File: src/rtl/nibble_serializer_pkg.sv
// Shared definitions for the nibble serializer: datapath widths, FSM state
// encoding and the held-byte payload.
package nibble_serializer_pkg;

    localparam int unsigned NIBBLE_W = 4;
    localparam int unsigned BYTE_W   = 8;
    localparam int unsigned CNT_W    = 8;

    // Serializer phase: nothing held, first nibble presented, second nibble presented.
    typedef enum logic [1:0] {
        EMPTY  = 2'd0,
        FIRST  = 2'd1,
        SECOND = 2'd2
    } ser_state_t;

    // Byte captured on an input transfer.
    typedef struct packed {
        logic              last;
        logic [BYTE_W-1:0] data;
    } byte_beat_t;

endpackage

File: src/rtl/mux_nibble.sv
// Selects one nibble of a byte.
//   byte_in  : byte to split
//   sel_hi   : 1 selects bits [7:4], 0 selects bits [3:0]
//   nibble_c : selected nibble (combinational)
module mux_nibble
    import nibble_serializer_pkg::*;
(
    input  logic [BYTE_W-1:0]   byte_in,
    input  logic                sel_hi,
    output logic [NIBBLE_W-1:0] nibble_c
);

    assign nibble_c = sel_hi ? byte_in[BYTE_W-1:NIBBLE_W] : byte_in[NIBBLE_W-1:0];

endmodule

File: src/rtl/nibble_serializer.sv
// Byte-to-nibble serializer with ready/valid on both sides.
//   inClk, inResetn : clock, async active-low reset
//   inData, inValid, inLast, inReady   : byte input handshake
//   outData, outValid, outLast, outReady : nibble output handshake
//   outSymCnt : nibbles transferred in the current frame, saturating
// LSN_FIRST = 1 emits bits [3:0] before [7:4]; 0 emits [7:4] first.
module nibble_serializer
    import nibble_serializer_pkg::*;
#(
    parameter bit LSN_FIRST = 1'b1
) (
    input  logic                inClk,
    input  logic                inResetn,
    input  logic [BYTE_W-1:0]   inData,
    input  logic                inValid,
    input  logic                inLast,
    input  logic                outReady,
    output logic                inReady,
    output logic [NIBBLE_W-1:0] outData,
    output logic                outValid,
    output logic                outLast,
    output logic [CNT_W-1:0]    outSymCnt
);

    localparam logic [CNT_W-1:0] CNT_MAX = '1;

    ser_state_t state_q;
    ser_state_t state_d;

    byte_beat_t byte_q;
    byte_beat_t byte_d_c;

    logic                byte_xfer_c;
    logic                nib_xfer_c;
    logic                sel_hi_c;
    logic [NIBBLE_W-1:0] nibble_c;

    logic                clr_pend_q;
    logic [CNT_W-1:0]    cnt_base_c;
    logic [CNT_W-1:0]    cnt_d_c;

    // State register.
    always_ff @(posedge inClk or negedge inResetn) begin
        if (!inResetn) begin
            state_q <= EMPTY;
        end else begin
            state_q <= state_d;
        end
    end

    // Next state and input-side ready.
    always_comb begin
        state_d = state_q;
        inReady = 1'b0;
        case (state_q)
            EMPTY: begin
                inReady = 1'b1;
                if (inValid) begin
                    state_d = FIRST;
                end
            end
            FIRST: begin
                if (outReady) begin
                    state_d = SECOND;
                end
            end
            SECOND: begin
                // A new byte can only land while the second nibble leaves.
                inReady = outReady;
                if (outReady) begin
                    state_d = inValid ? FIRST : EMPTY;
                end
            end
            default: begin
                state_d = EMPTY;
            end
        endcase
    end

    assign byte_xfer_c = inValid && inReady;
    assign nib_xfer_c  = outValid && outReady;

    // Outputs are precomputed from the byte that will be held next cycle.
    assign byte_d_c = byte_xfer_c ? byte_beat_t'{last: inLast, data: inData} : byte_q;
    assign sel_hi_c = (state_d == SECOND) ? LSN_FIRST : !LSN_FIRST;

    mux_nibble u_mux_nibble (
        .byte_in  (byte_d_c.data),
        .sel_hi   (sel_hi_c),
        .nibble_c (nibble_c)
    );

    // Held byte and registered output symbol.
    always_ff @(posedge inClk or negedge inResetn) begin
        if (!inResetn) begin
            byte_q   <= '0;
            outValid <= 1'b0;
            outLast  <= 1'b0;
            outData  <= '0;
        end else begin
            if (byte_xfer_c) begin
                byte_q <= byte_d_c;
            end
            outValid <= (state_d != EMPTY);
            outLast  <= (state_d == SECOND) && byte_d_c.last;
            if (state_d != EMPTY) begin
                outData <= nibble_c;
            end
        end
    end

    // Frame symbol count; a pending clear from the previous frame's last
    // nibble is applied before this cycle's increment.
    always_comb begin
        cnt_base_c = clr_pend_q ? '0 : outSymCnt;
        cnt_d_c    = cnt_base_c;
        if (nib_xfer_c && (cnt_base_c != CNT_MAX)) begin
            cnt_d_c = cnt_base_c + CNT_W'(1);
        end
    end

    always_ff @(posedge inClk or negedge inResetn) begin
        if (!inResetn) begin
            outSymCnt  <= '0;
            clr_pend_q <= 1'b0;
        end else begin
            outSymCnt  <= cnt_d_c;
            clr_pend_q <= nib_xfer_c && outLast;
        end
    end

endmodule

File: config.mk
export PLATFORM = asap7
export DESIGN_NAME = nibble_serializer
export DESIGN_NICKNAME = d
export VERILOG_FILES = /design/src/rtl/nibble_serializer_pkg.sv /design/src/rtl/mux_nibble.sv /design/src/rtl/nibble_serializer.sv
export SDC_FILE = /design/constraint.sdc
export NUM_CORES = 1
export LEC_CHECK = 0
export ABC_AREA = 0
export CAP_MARGIN = 0
export CORE_AREA = 1.2 1.2 8.4 8.6
export CORNER = WC
export CTS_CLUSTER_SIZE = 16
export DETAILED_ROUTE_END_ITERATION = 8
export DIE_AREA = 0 0 9.6 9.8
export DONT_BUFFER_PORTS = 1
export SETUP_SLACK_MARGIN = 15.0
export SYNTH_ARGS = -nofsm -noshare
export SYNTH_HDL_FRONTEND = slang
export SYNTH_SLANG_ARGS = --single-unit
File: constraint.sdc
# times in ps, capacitances in fF
create_clock -name inClk -period 750 [get_ports inClk]
set_clock_uncertainty 5 [all_clocks]
set_input_delay 75 -clock inClk [delete_from_list [all_inputs] [get_ports inClk]]
set_output_delay 75 -clock inClk [all_outputs]
set_load 10 [all_outputs]
==> flow_summary_export.csv, run 1 <==
group,metric,value,unit
synthesis,synthAdderAreaFrac,0,%
pwr,power_density,6454,mW/mm2
clock_tree,htreeDepth,1,
synthesis,synth.yosys.seq_area_share,44.44,%
placed_design,finalWeightedCongestion,0.5439,
synthesis,area_fraction_in_compound_gates_after_synthesis,20.12,%
clock_tree,cts.reportedPaths.clkPinSlew,69,ps
clock_tree,resized_cells_post_cts,0,
drt,post-route-drc-count,0,
critical_path,timing.critical_path.arrival,530,ps
synthesis,syn_avg_cell_area,0.1377,um2
synthesis,synth.top_cells.by_count,"DFFASRHQNx1, INVx1, AO21x1, NOR2x1, NAND2x1",
cells_and_area,nNetsFinal,207,
cells_and_area,antenna_cells,0,
sta,min_period,453.4,ps
synthesis,post-synth-top-area-fraction,44.44,%
pwr,worst_ir_drop_on_vdd,1047,uV
synthesis,simple_gate_fraction_of_synth_area,25.84,%
run,max_cap_viol_count,0,
sta,timing.final.ws_setup,296.6,ps
synthesis,asyncSetResetFlopFracSynth,100.0,%
floorplan,pin_count,28,
clock_tree,tritoncts,"built",
clock_tree,worst_skew_pair.late_latency,75,ps
sta,slew_violations,0,
cells_and_area,final.fill_count,285,
drt,drtIter0Drc,22,
sta,hold_viol_final,0,
synthesis,dominantRegCellSynth,"DFFASRHQNx1",
sta,setup_viol,0,
floorplan,start_util,44.32,%
sta,unrepaired_setup_endpoints_after_global_routing,"false",
critical_path,cp_max_fo,19,
cells_and_area,fraction_of_final_layout_cells_sized_beyond_drive_strength_1,20.21,%
floorplan,placement_rows,26,
global_routing,grt_pass1_vias,1425,
drt,drtPass1Iterations,4,
drt,routed-via-count,1616,
clock_tree,ctsLongestPathBuffers,2,
global_routing,grt_start_max_net_pins,27,
critical_path,cp-start-kind,"flip-flop",
floorplan,horiz_die_dim,9.600,um
sta,post-route-period-util,60.46,%
floorplan,design.core.area,50.04,um2
floorplan,fp.dieArea,94.08,um2
global_routing,grtUsageTotal,5.573,%
drt,viasPerCell,6.596,
synthesis,synth_cells,161,
critical_path,timing.setup.critical_path_class,"flip-flop to flip-flop",
placed_design,hpwlAfterDp,315.8,um
global_routing,grt_first_pass_wirelength,691,um
global_routing,grt_overflow,0,
sta,worst_pin_slew,220.1,ps
synthesis,yosysWarnings,1,
drt,detail_route.wirelength,416,um
sta,worst_hold_slack,5.356,ps
placed_design,buffer_ports.inserted,0,
sta,fmax,2205,MHz
hold_path,worstHoldPathType,"input pin to flip-flop",
outcome,outcome,"complete, no violations",
synthesis,synth_comb_area_leader,"simple AND/OR/NAND/NOR gates",
pwr,p_leak,198.6,nW
synthesis,yosysTopAreaCell,"DFFASRHQNx1",
critical_path,worstSetupEndpointType,"flip-flop",
placed_design,detailedPlace.worstSlack,300.9,ps
sta,rel_slew_slack,31.22,%
drt,ant_nets,0,
clock_tree,clk_root_buffer_cell,"BUFx2",
clock_tree,clock_sink_count,26,
critical_path,timing.critical_path.required,826,ps
floorplan,die_h,9.800,um
synthesis,synth_top_cells_by_area,"DFFASRHQNx1, INVx1, AO21x1",
clock_tree,cts_made_buffers,3,
synthesis,synth_xor_area_share,0.7232,%
synthesis,synth.distinct_cells,30,
sta,setup_total_negative_slack,0,ps
drt,avgRoutedWirePerCell,1.698,um
synthesis,synth-seq-cells,26,
cells_and_area,layout-area-overhead-vs-synth,13.41,%
synthesis,syn-cell-area,22.18,um2
[worst max-delay path: stages (launching register included)]
cell	delay, ps
DFFASRHQNx1	183
INVx1	59
OR4x1	80
OR5x1	74
OA211x2	55
[registers in the layout (all words and copies together) (netlist names)]
name        count
byte_q          9
outSymCnt       8
outValid        1
clr_pend_q      1
outData         4
state_q         2
outLast         1
[repair_timing]
item | in CTS | in global routing
endpoints found under the hold margin | 35 | 1
endpoints found under the setup margin | 0 | 0
hold buffers | 10 | 1
setup buffers | 0 | 0
[cell families after synthesis]
kind of cell,count (synthesis)
simple gates,61
buf+inv,35
other cells,1
compound gates,37
xor+xnor,1
flops,26
[power by group]
part	leakage, nW	switching, mW	internal (mW)
Clock	3.89	0.00967	0.00375
Sequential	60.5	0.0121	0.0497
Combinational	134	0.0588	0.0281
[metal layers]
metal,share of wire [%],track usage [%],wire length [um],vias to the layer above
M1,-,-,-,597
M2,40,14.14,166,881
M3,45,9.912,186,118
M4,11,1.778,46,20
M5,4.1,1.544,17,0
M6,0,0,0,0
M7,0,0,0,-
[worst paths after layout]
kind	from	end	slack, ps	depth (start not counted)
max in group asynchronous	inResetn	outSymCnt[1]	685	1
hold reg to reg	byte_q[1]	byte_q[1]	74	1
min in group asynchronous	inResetn	byte_q[7]	12	1
setup / recovery	clr_pend_q	outSymCnt[6]	297	4
hold / removal	inData[0]	byte_q[0]	5	3
setup reg to reg	clr_pend_q	outSymCnt[6]	297	4
[area by class of cell]
| cell class | instances | area, um2 | area share, % |
|---|---|---|---|
| clock buffer | 3 | 0.2187 | 0.8696 |
| clock inverter | 1 | 0.07290 | 0.2899 |
| inverter | 27 | 1.196 | 4.754 |
| multi-input combinational | 99 | 10.35 | 41.16 |
| sequential | 26 | 9.856 | 39.19 |
| tap | 52 | 1.516 | 6.029 |
| tie | 26 | 1.137 | 4.522 |
| timing repair buffer | 11 | 0.8019 | 3.188 |
[layout by cell type (no fill, tap or decap), drive strengths merged]
cell	synthesis	final
AND2	9	9
AND3	6	6
AND4	3	3
AND5	3	3
AO21	12	12
AO221	6	6
AO31	1	1
AO32	1	1
AOI21	2	2
AOI211	1	1
AOI221	2	2
BUF	8	14
DFFASRHQN	26	26
INV	27	28
NAND2	11	11
NOR2	12	12
OA21	2	2
OA211	5	5
OAI21	5	5
OR2	3	3
OR3	3	3
OR4	6	6
OR5	5	5
TIEHI	1	26
XNOR2	1	1
[through the flow]
step,utilization [%],power (mW),cell area (um2),cells
2_1_floorplan,-,0.1428,23.27,186
3_3_place_gp,48.08,0.1478,24.06,230
3_5_place_dp,48.08,0.1488,24.06,230
4_1_cts,50.12,0.1632,25.08,244
5_1_grt,50.26,0.1688,25.15,245
6_report,50.26,0.1623,25.15,245
No activity file was read; power rests on OpenSTA's default activity.
==> run 2: changes to the inputs <==
==> constraint.sdc (replaced) <==
# times in ps, capacitances in fF
create_clock -name inClk -period 410 [get_ports inClk]
set_clock_uncertainty 5 [all_clocks]
set_input_delay 41 -clock inClk [delete_from_list [all_inputs] [get_ports inClk]]
set_output_delay 41 -clock inClk [all_outputs]
set_load 10 [all_outputs]
==> flow_summary_export.csv, run 2 (synthesis gave the netlist of run 1 again) <==
group,metric,value,unit
outcome,outcome,"complete, but fails checks",
outcome,failed_checks,"negative hold slack",
global_routing,grt_start_max_net_pins,27,
critical_path,cp-start-kind,"flip-flop",
critical_path,timing.critical_path.required,364,ps
sta,hold_viol_final,16,
floorplan,fp.dieArea,94.08,um2
sta,unrepaired_setup_endpoints_after_global_routing,"false",
drt,post-route-drc-count,0,
pwr,share_comb_of_total_power,58.6,%
sta,post-route-period-util,93.07,%
sta,slew_violations,0,
cells_and_area,fraction_of_final_layout_cells_sized_beyond_drive_strength_1,35.34,%
cells_and_area,nNetsFinal,246,
hold_path,worstHoldPathType,"input pin to asynchronous set/reset pin",
pwr,power_frac_clock,9.2,%
global_routing,grt_overflow,0,
pwr,p_leak,251.3,nW
critical_path,worstSetupEndpointType,"primary output",
run,max_cap_viol_count,0,
critical_path,r2r_end,"byte_q[7]",
drt,ant_nets,0,
clock_tree,ctsLongestPathBuffers,2,
pwr,sw_share,47.01,%
critical_path,timing.critical_path.arrival,336,ps
drt,routed-via-count,1815,
floorplan,horiz_die_dim,9.600,um
critical_path,setup_slack_of_the_most_critical_reg_to_reg_path,52,ps
cells_and_area,biggestRegsByFlops,"byte_q (9), outSymCnt (8), outData (4)",
clock_tree,cts_made_buffers,3,
global_routing,grt_pass1_vias,1625,
clock_tree,htreeDepth,1,
placed_design,finalWeightedCongestion,0.5172,
clock_tree,tritoncts,"built",
drt,drtPass1Iterations,4,
critical_path,timing.critical_path.to,"outSymCnt[3]",
drt,avgRoutedWirePerCell,1.630,um
clock_tree,cts.reportedPaths.clkPinSlew,73,ps
sta,min_period,381.6,ps
drt,viasPerCell,6.391,
floorplan,start_util,44.32,%
clock_tree,clk_root_buffer_cell,"BUFx2",
global_routing,grt_first_pass_wirelength,747,um
pwr,worst_ir_drop_on_vdd,2171,uV
pwr,p_int,0.1755,mW
drt,drtIter0Drc,101,
cells_and_area,mostFrequentLayoutCell,"BUFx2",
pwr,netSwitchingPower,0.1560,mW
floorplan,pin_count,28,
sta,worst_pin_slew,171.5,ps
cells_and_area,antenna_cells,0,
cells_and_area,layout-area-overhead-vs-synth,27.22,%
cells_and_area,final.fill_count,282,
cells_and_area,number_of_flip_flops_under_the_largest_register_name,9,
critical_path,worst_r2r_startpoint,"state_q[1]",
sta,fmax,2621,MHz
cells_and_area,max_flop_register,"byte_q",
critical_path,timing.setup.critical_path_class,"flip-flop to primary output",
pwr,pwr-share-seq,32.2,%
pwr,power,0.3317,mW
critical_path,cp_max_fo,7,
clock_tree,clock_sink_count,26,
floorplan,placement_rows,26,
placed_design,hpwlAfterDp,330.9,um
sta,setup_viol,0,
global_routing,grtUsageTotal,6.181,%
floorplan,design.core.area,50.04,um2
cells_and_area,final_cell_mix,"BUFx2, DFFASRHQNx1, TIEHIx1",
critical_path,worstSetupStartpoint,"outSymCnt[3]",
drt,detail_route.wirelength,463,um
critical_path,number_of_cells_on_the_worst_reg_to_reg_path,5,
placed_design,buffer_ports.inserted,0,
pwr,power_density,11760,mW/mm2
floorplan,die_h,9.800,um
sta,setup_total_negative_slack,0,ps
clock_tree,worst_skew_pair.late_latency,78,ps
sta,rel_slew_slack,46.39,%
sta,worst_hold_slack,-2.824,ps
## run 2: critical path, stage by stage, from the launching register on
cell and delay [ps]:
DFFASRHQNx1 142, INVx2 46, BUFx2 70
## run 2: power by group through the flow
stage	Clock, mW	Sequential [mW]	Combinational, mW
floorplan	0	0.110	0.152
global placement	0	0.108	0.180
detailed placement	0	0.109	0.182
CTS	0.0302	0.107	0.194
global route	0.0328	0.109	0.204
finish	0.0304	0.107	0.194
## run 2: area by class of cell
| cell class | instances | area (um2) | area share (%) |
|---|---|---|---|
| inverter | 27 | 1.239 | 4.393 |
| tap | 52 | 1.516 | 5.375 |
| multi-input combinational | 99 | 10.41 | 36.90 |
| sequential | 26 | 9.856 | 34.94 |
| clock buffer | 4 | 0.3937 | 1.395 |
| timing repair buffer | 50 | 3.660 | 12.97 |
| tie | 26 | 1.137 | 4.031 |
## run 2: worst min-delay path by stage
stage                        start    endpoint  depth (start not counted)
after floorplan           inResetn   byte_q[0]                          0
after global placement    inResetn   byte_q[3]                          0
after detailed placement  inResetn  outData[3]                          0
after CTS                 inResetn  outData[3]                          2
after global routing      inResetn   byte_q[3]                          2
final                     inResetn   byte_q[3]                          2
## run 2: timing repair
action	CTS	global route
hold endpoints to repair	44	5
setup endpoints to repair	1	0
hold buffers	23	5
setup buffers	0	0
gates resized for setup	1	0
## run 2: layer usage
layer / track usage (%) / up-vias / routed length (um)
M2: 14.63 / 971 / 166
M3: 11.71 / 148 / 224
M5: 1.985 / 0 / 16
M6: 0 / 0 / 0
M7: 0 / - / 0
M1: - / 675 / -
M4: 1.867 / 21 / 56
## run 2: per-stage QoR
stage | utilization [%] | std cells | worst slack, ps | area [um2]
after floorplan | - | 186 | 12.96 | 23.31
after global placement | 51.40 | 252 | 63.95 | 25.72
after detailed placement | 51.40 | 252 | 60.79 | 25.72
after CTS | 55.65 | 279 | 30.70 | 27.85
after global routing | 56.38 | 284 | 15.09 | 28.21
final | 56.38 | 284 | 28.43 | 28.21
==> run 3: changes to the inputs <==
--- a/config.mk
+++ b/config.mk
@@ -7,12 +7,15 @@
 export LEC_CHECK = 0
 export ABC_AREA = 0
 export CAP_MARGIN = 0
+export CELL_PAD_IN_SITES_DETAIL_PLACEMENT = 0
+export CELL_PAD_IN_SITES_GLOBAL_PLACEMENT = 1
 export CORE_AREA = 1.2 1.2 8.4 8.6
 export CORNER = WC
 export CTS_CLUSTER_SIZE = 16
 export DETAILED_ROUTE_END_ITERATION = 8
 export DIE_AREA = 0 0 9.6 9.8
 export DONT_BUFFER_PORTS = 1
+export PLACE_DENSITY_LB_ADDON = 0.12
 export SETUP_SLACK_MARGIN = 15.0
 export SYNTH_ARGS = -nofsm -noshare
 export SYNTH_HDL_FRONTEND = slang
==> flow_summary_export.csv, run 3 (synthesis gave the netlist of run 1 again) <==
group,metric,value,unit
floorplan,placement_rows,26,
sta,rel_slew_slack,44.11,%
drt,routed-via-count,1759,
run,max_cap_viol_count,0,
clock_tree,worst_skew_pair.late_latency,74,ps
critical_path,worstSetupEndpointType,"primary output",
critical_path,critPathMaxStageDelay,141,ps
cells_and_area,finish.utilization,55.45,%
critical_path,path_delay_family,"flip-flops",
pwr,power_density,11710,mW/mm2
placed_design,dpl_cell_area,25.79,um2
clock_tree,clock_sink_count,26,
critical_path,r2r_end,"byte_q[7]",
critical_path,worst_r2r_startpoint,"state_q[1]",
floorplan,design.core.area,50.04,um2
hold_path,launch_instance_of_the_worst_min_delay_path,"outReady",
floorplan,horiz_die_dim,9.600,um
sta,hold_viol_final,0,
drt,detail_route.wirelength,469,um
global_routing,grtUsageTotal,6.308,%
placed_design,placed_cells_incl_taps,253,
cells_and_area,max_flop_register,"byte_q",
placed_design,hpwlAfterDp,349,um
clock_tree,tritoncts,"built",
global_routing,grt_overflow,0,
sta,slew_violations,0,
cells_and_area,mostFrequentLayoutCell,"BUFx2",
critical_path,timing.setup.critical_path_class,"flip-flop to primary output",
sta,setup_viol,0,
critical_path,timing.critical_path.arrival,332,ps
cells_and_area,final.fill_count,318,
pwr,worst_ir_drop_on_vdd,2360,uV
critical_path,number_of_cells_on_the_worst_reg_to_reg_path,6,
clock_tree,ctsLongestPathBuffers,2,
sta,post-route-period-util,92.28,%
sta,min_period,378.4,ps
clock_tree,cts.reportedPaths.clkPinSlew,65,ps
drt,avgRoutedWirePerCell,1.681,um
sta,fmax,2643,MHz
hold_path,worst_hold_path.endpoint,"state_q[1]",
critical_path,cp_max_fo,7,
global_routing,grt_first_pass_wirelength,774,um
pwr,p_leak,244.8,nW
cells_and_area,sequential_cell_area,9.856,um2
drt,ant_nets,0,
sta,worst_pin_slew,178.9,ps
cells_and_area,fin_cells,279,
hold_path,timing.hold.worst_path_depth,4,
drt,viasPerCell,6.305,
cells_and_area,multiInputGateArea,10.41,um2
placed_design,buffer_ports.inserted,0,
hold_path,worstHoldPathType,"input pin to flip-flop",
global_routing,grt_start_max_net_pins,27,
cells_and_area,biggestRegsByFlops,"byte_q (9), outSymCnt (8), outData (4)",
critical_path,cp-start-kind,"flip-flop",
cells_and_area,nNetsFinal,242,
critical_path,setup_slack_of_the_most_critical_reg_to_reg_path,32,ps
clock_tree,clk_root_buffer_cell,"BUFx2",
cells_and_area,number_of_flip_flops_under_the_largest_register_name,9,
critical_path,timing.critical_path.required,364,ps
drt,drtPass1Iterations,3,
drt,drtIter0Drc,47,
cells_and_area,final_instance_area,27.75,um2
drt,post-route-drc-count,0,
cells_and_area,antenna_cells,0,
sta,timing.final.ws_setup,31.64,ps
floorplan,die_h,9.800,um
sta,unrepaired_setup_endpoints_after_global_routing,"false",
floorplan,fp.dieArea,94.08,um2
cells_and_area,layout-area-overhead-vs-synth,25.12,%
critical_path,critical_path.n_buffers_inverters,2,
critical_path,critical_path.cell_chain,"INVx2 -> BUFx2",
clock_tree,htreeDepth,1,
global_routing,grt_pass1_vias,1702,
critical_path,critical-path-slowest-cell,"DFFASRHQNx1",
cells_and_area,final_cell_mix,"BUFx2, DFFASRHQNx1, TIEHIx1",
placed_design,finalWeightedCongestion,0.5349,
clock_tree,cts_made_buffers,3,
floorplan,start_util,44.32,%
cells_and_area,fraction_of_final_layout_cells_sized_beyond_drive_strength_1,33.92,%
outcome,outcome,"complete, no violations",
floorplan,pin_count,28,
sta,setup_total_negative_slack,0,ps
placed_design,detailedPlace.worstSlack,55.75,ps
## run 3: final cells by class
type	instances	area share (%)
Multi-Input combinational cell	99	37.52
Tap cell	52	5.465
Inverter	27	4.467
Clock buffer	3	0.7882
Timing Repair Buffer	46	12.14
Tie cell	26	4.099
Sequential cell	26	35.52
## run 3: timing repair
item	4_1_cts	5_1_grt
setup buffers	1	0
endpoints found under the hold margin	41	1
endpoints found under the setup margin	1	0
hold buffers	21	1
resized for setup	1	0
## run 3: how the worst max path moves through the flow
stage / cells after the start / slack, ps / start / to
floorplan: 5 / 13 / outSymCnt[4] / outSymCnt[6]
global placement: 4 / 58 / outSymCnt[1] / outSymCnt[6]
detailed placement: 5 / 56 / state_q[1] / outData[2]
global route: 2 / 20 / outSymCnt[3] / outSymCnt[3]
CTS: 2 / 30 / outSymCnt[3] / outSymCnt[3]
finish: 2 / 32 / outSymCnt[3] / outSymCnt[3]
## run 3: layer usage
layer	track usage [%]	wire, um	vias to the layer above
M6	0	0	0
M2	15.28	179	956
M5	1.456	12	0
M7	0	0	-
M1	-	-	666
M3	11.97	222	117
M4	2.044	53	20
## run 3: metrics by stage
step	total power, mW	hold slack [ps]
finish	0.3249	1.421
global route	0.3379	0.3565
CTS	0.3255	1.074
detailed placement	0.2913	8.773
global placement	0.2894	8.762
floorplan	0.2617	7.752
## run 3: tightest hold or removal path, stage by stage
cell and delay [ps]:
INVx1 12, AND3x1 28, AOI21x1 19, INVx1 14
## run 3: power by group
part,switching (mW),total [mW],internal [mW]
Combinational,0.122,0.195,0.0726
Clock,0.0166,0.0226,0.00596
Sequential,0.0161,0.107,0.0909
Total,0.155,0.325,0.170
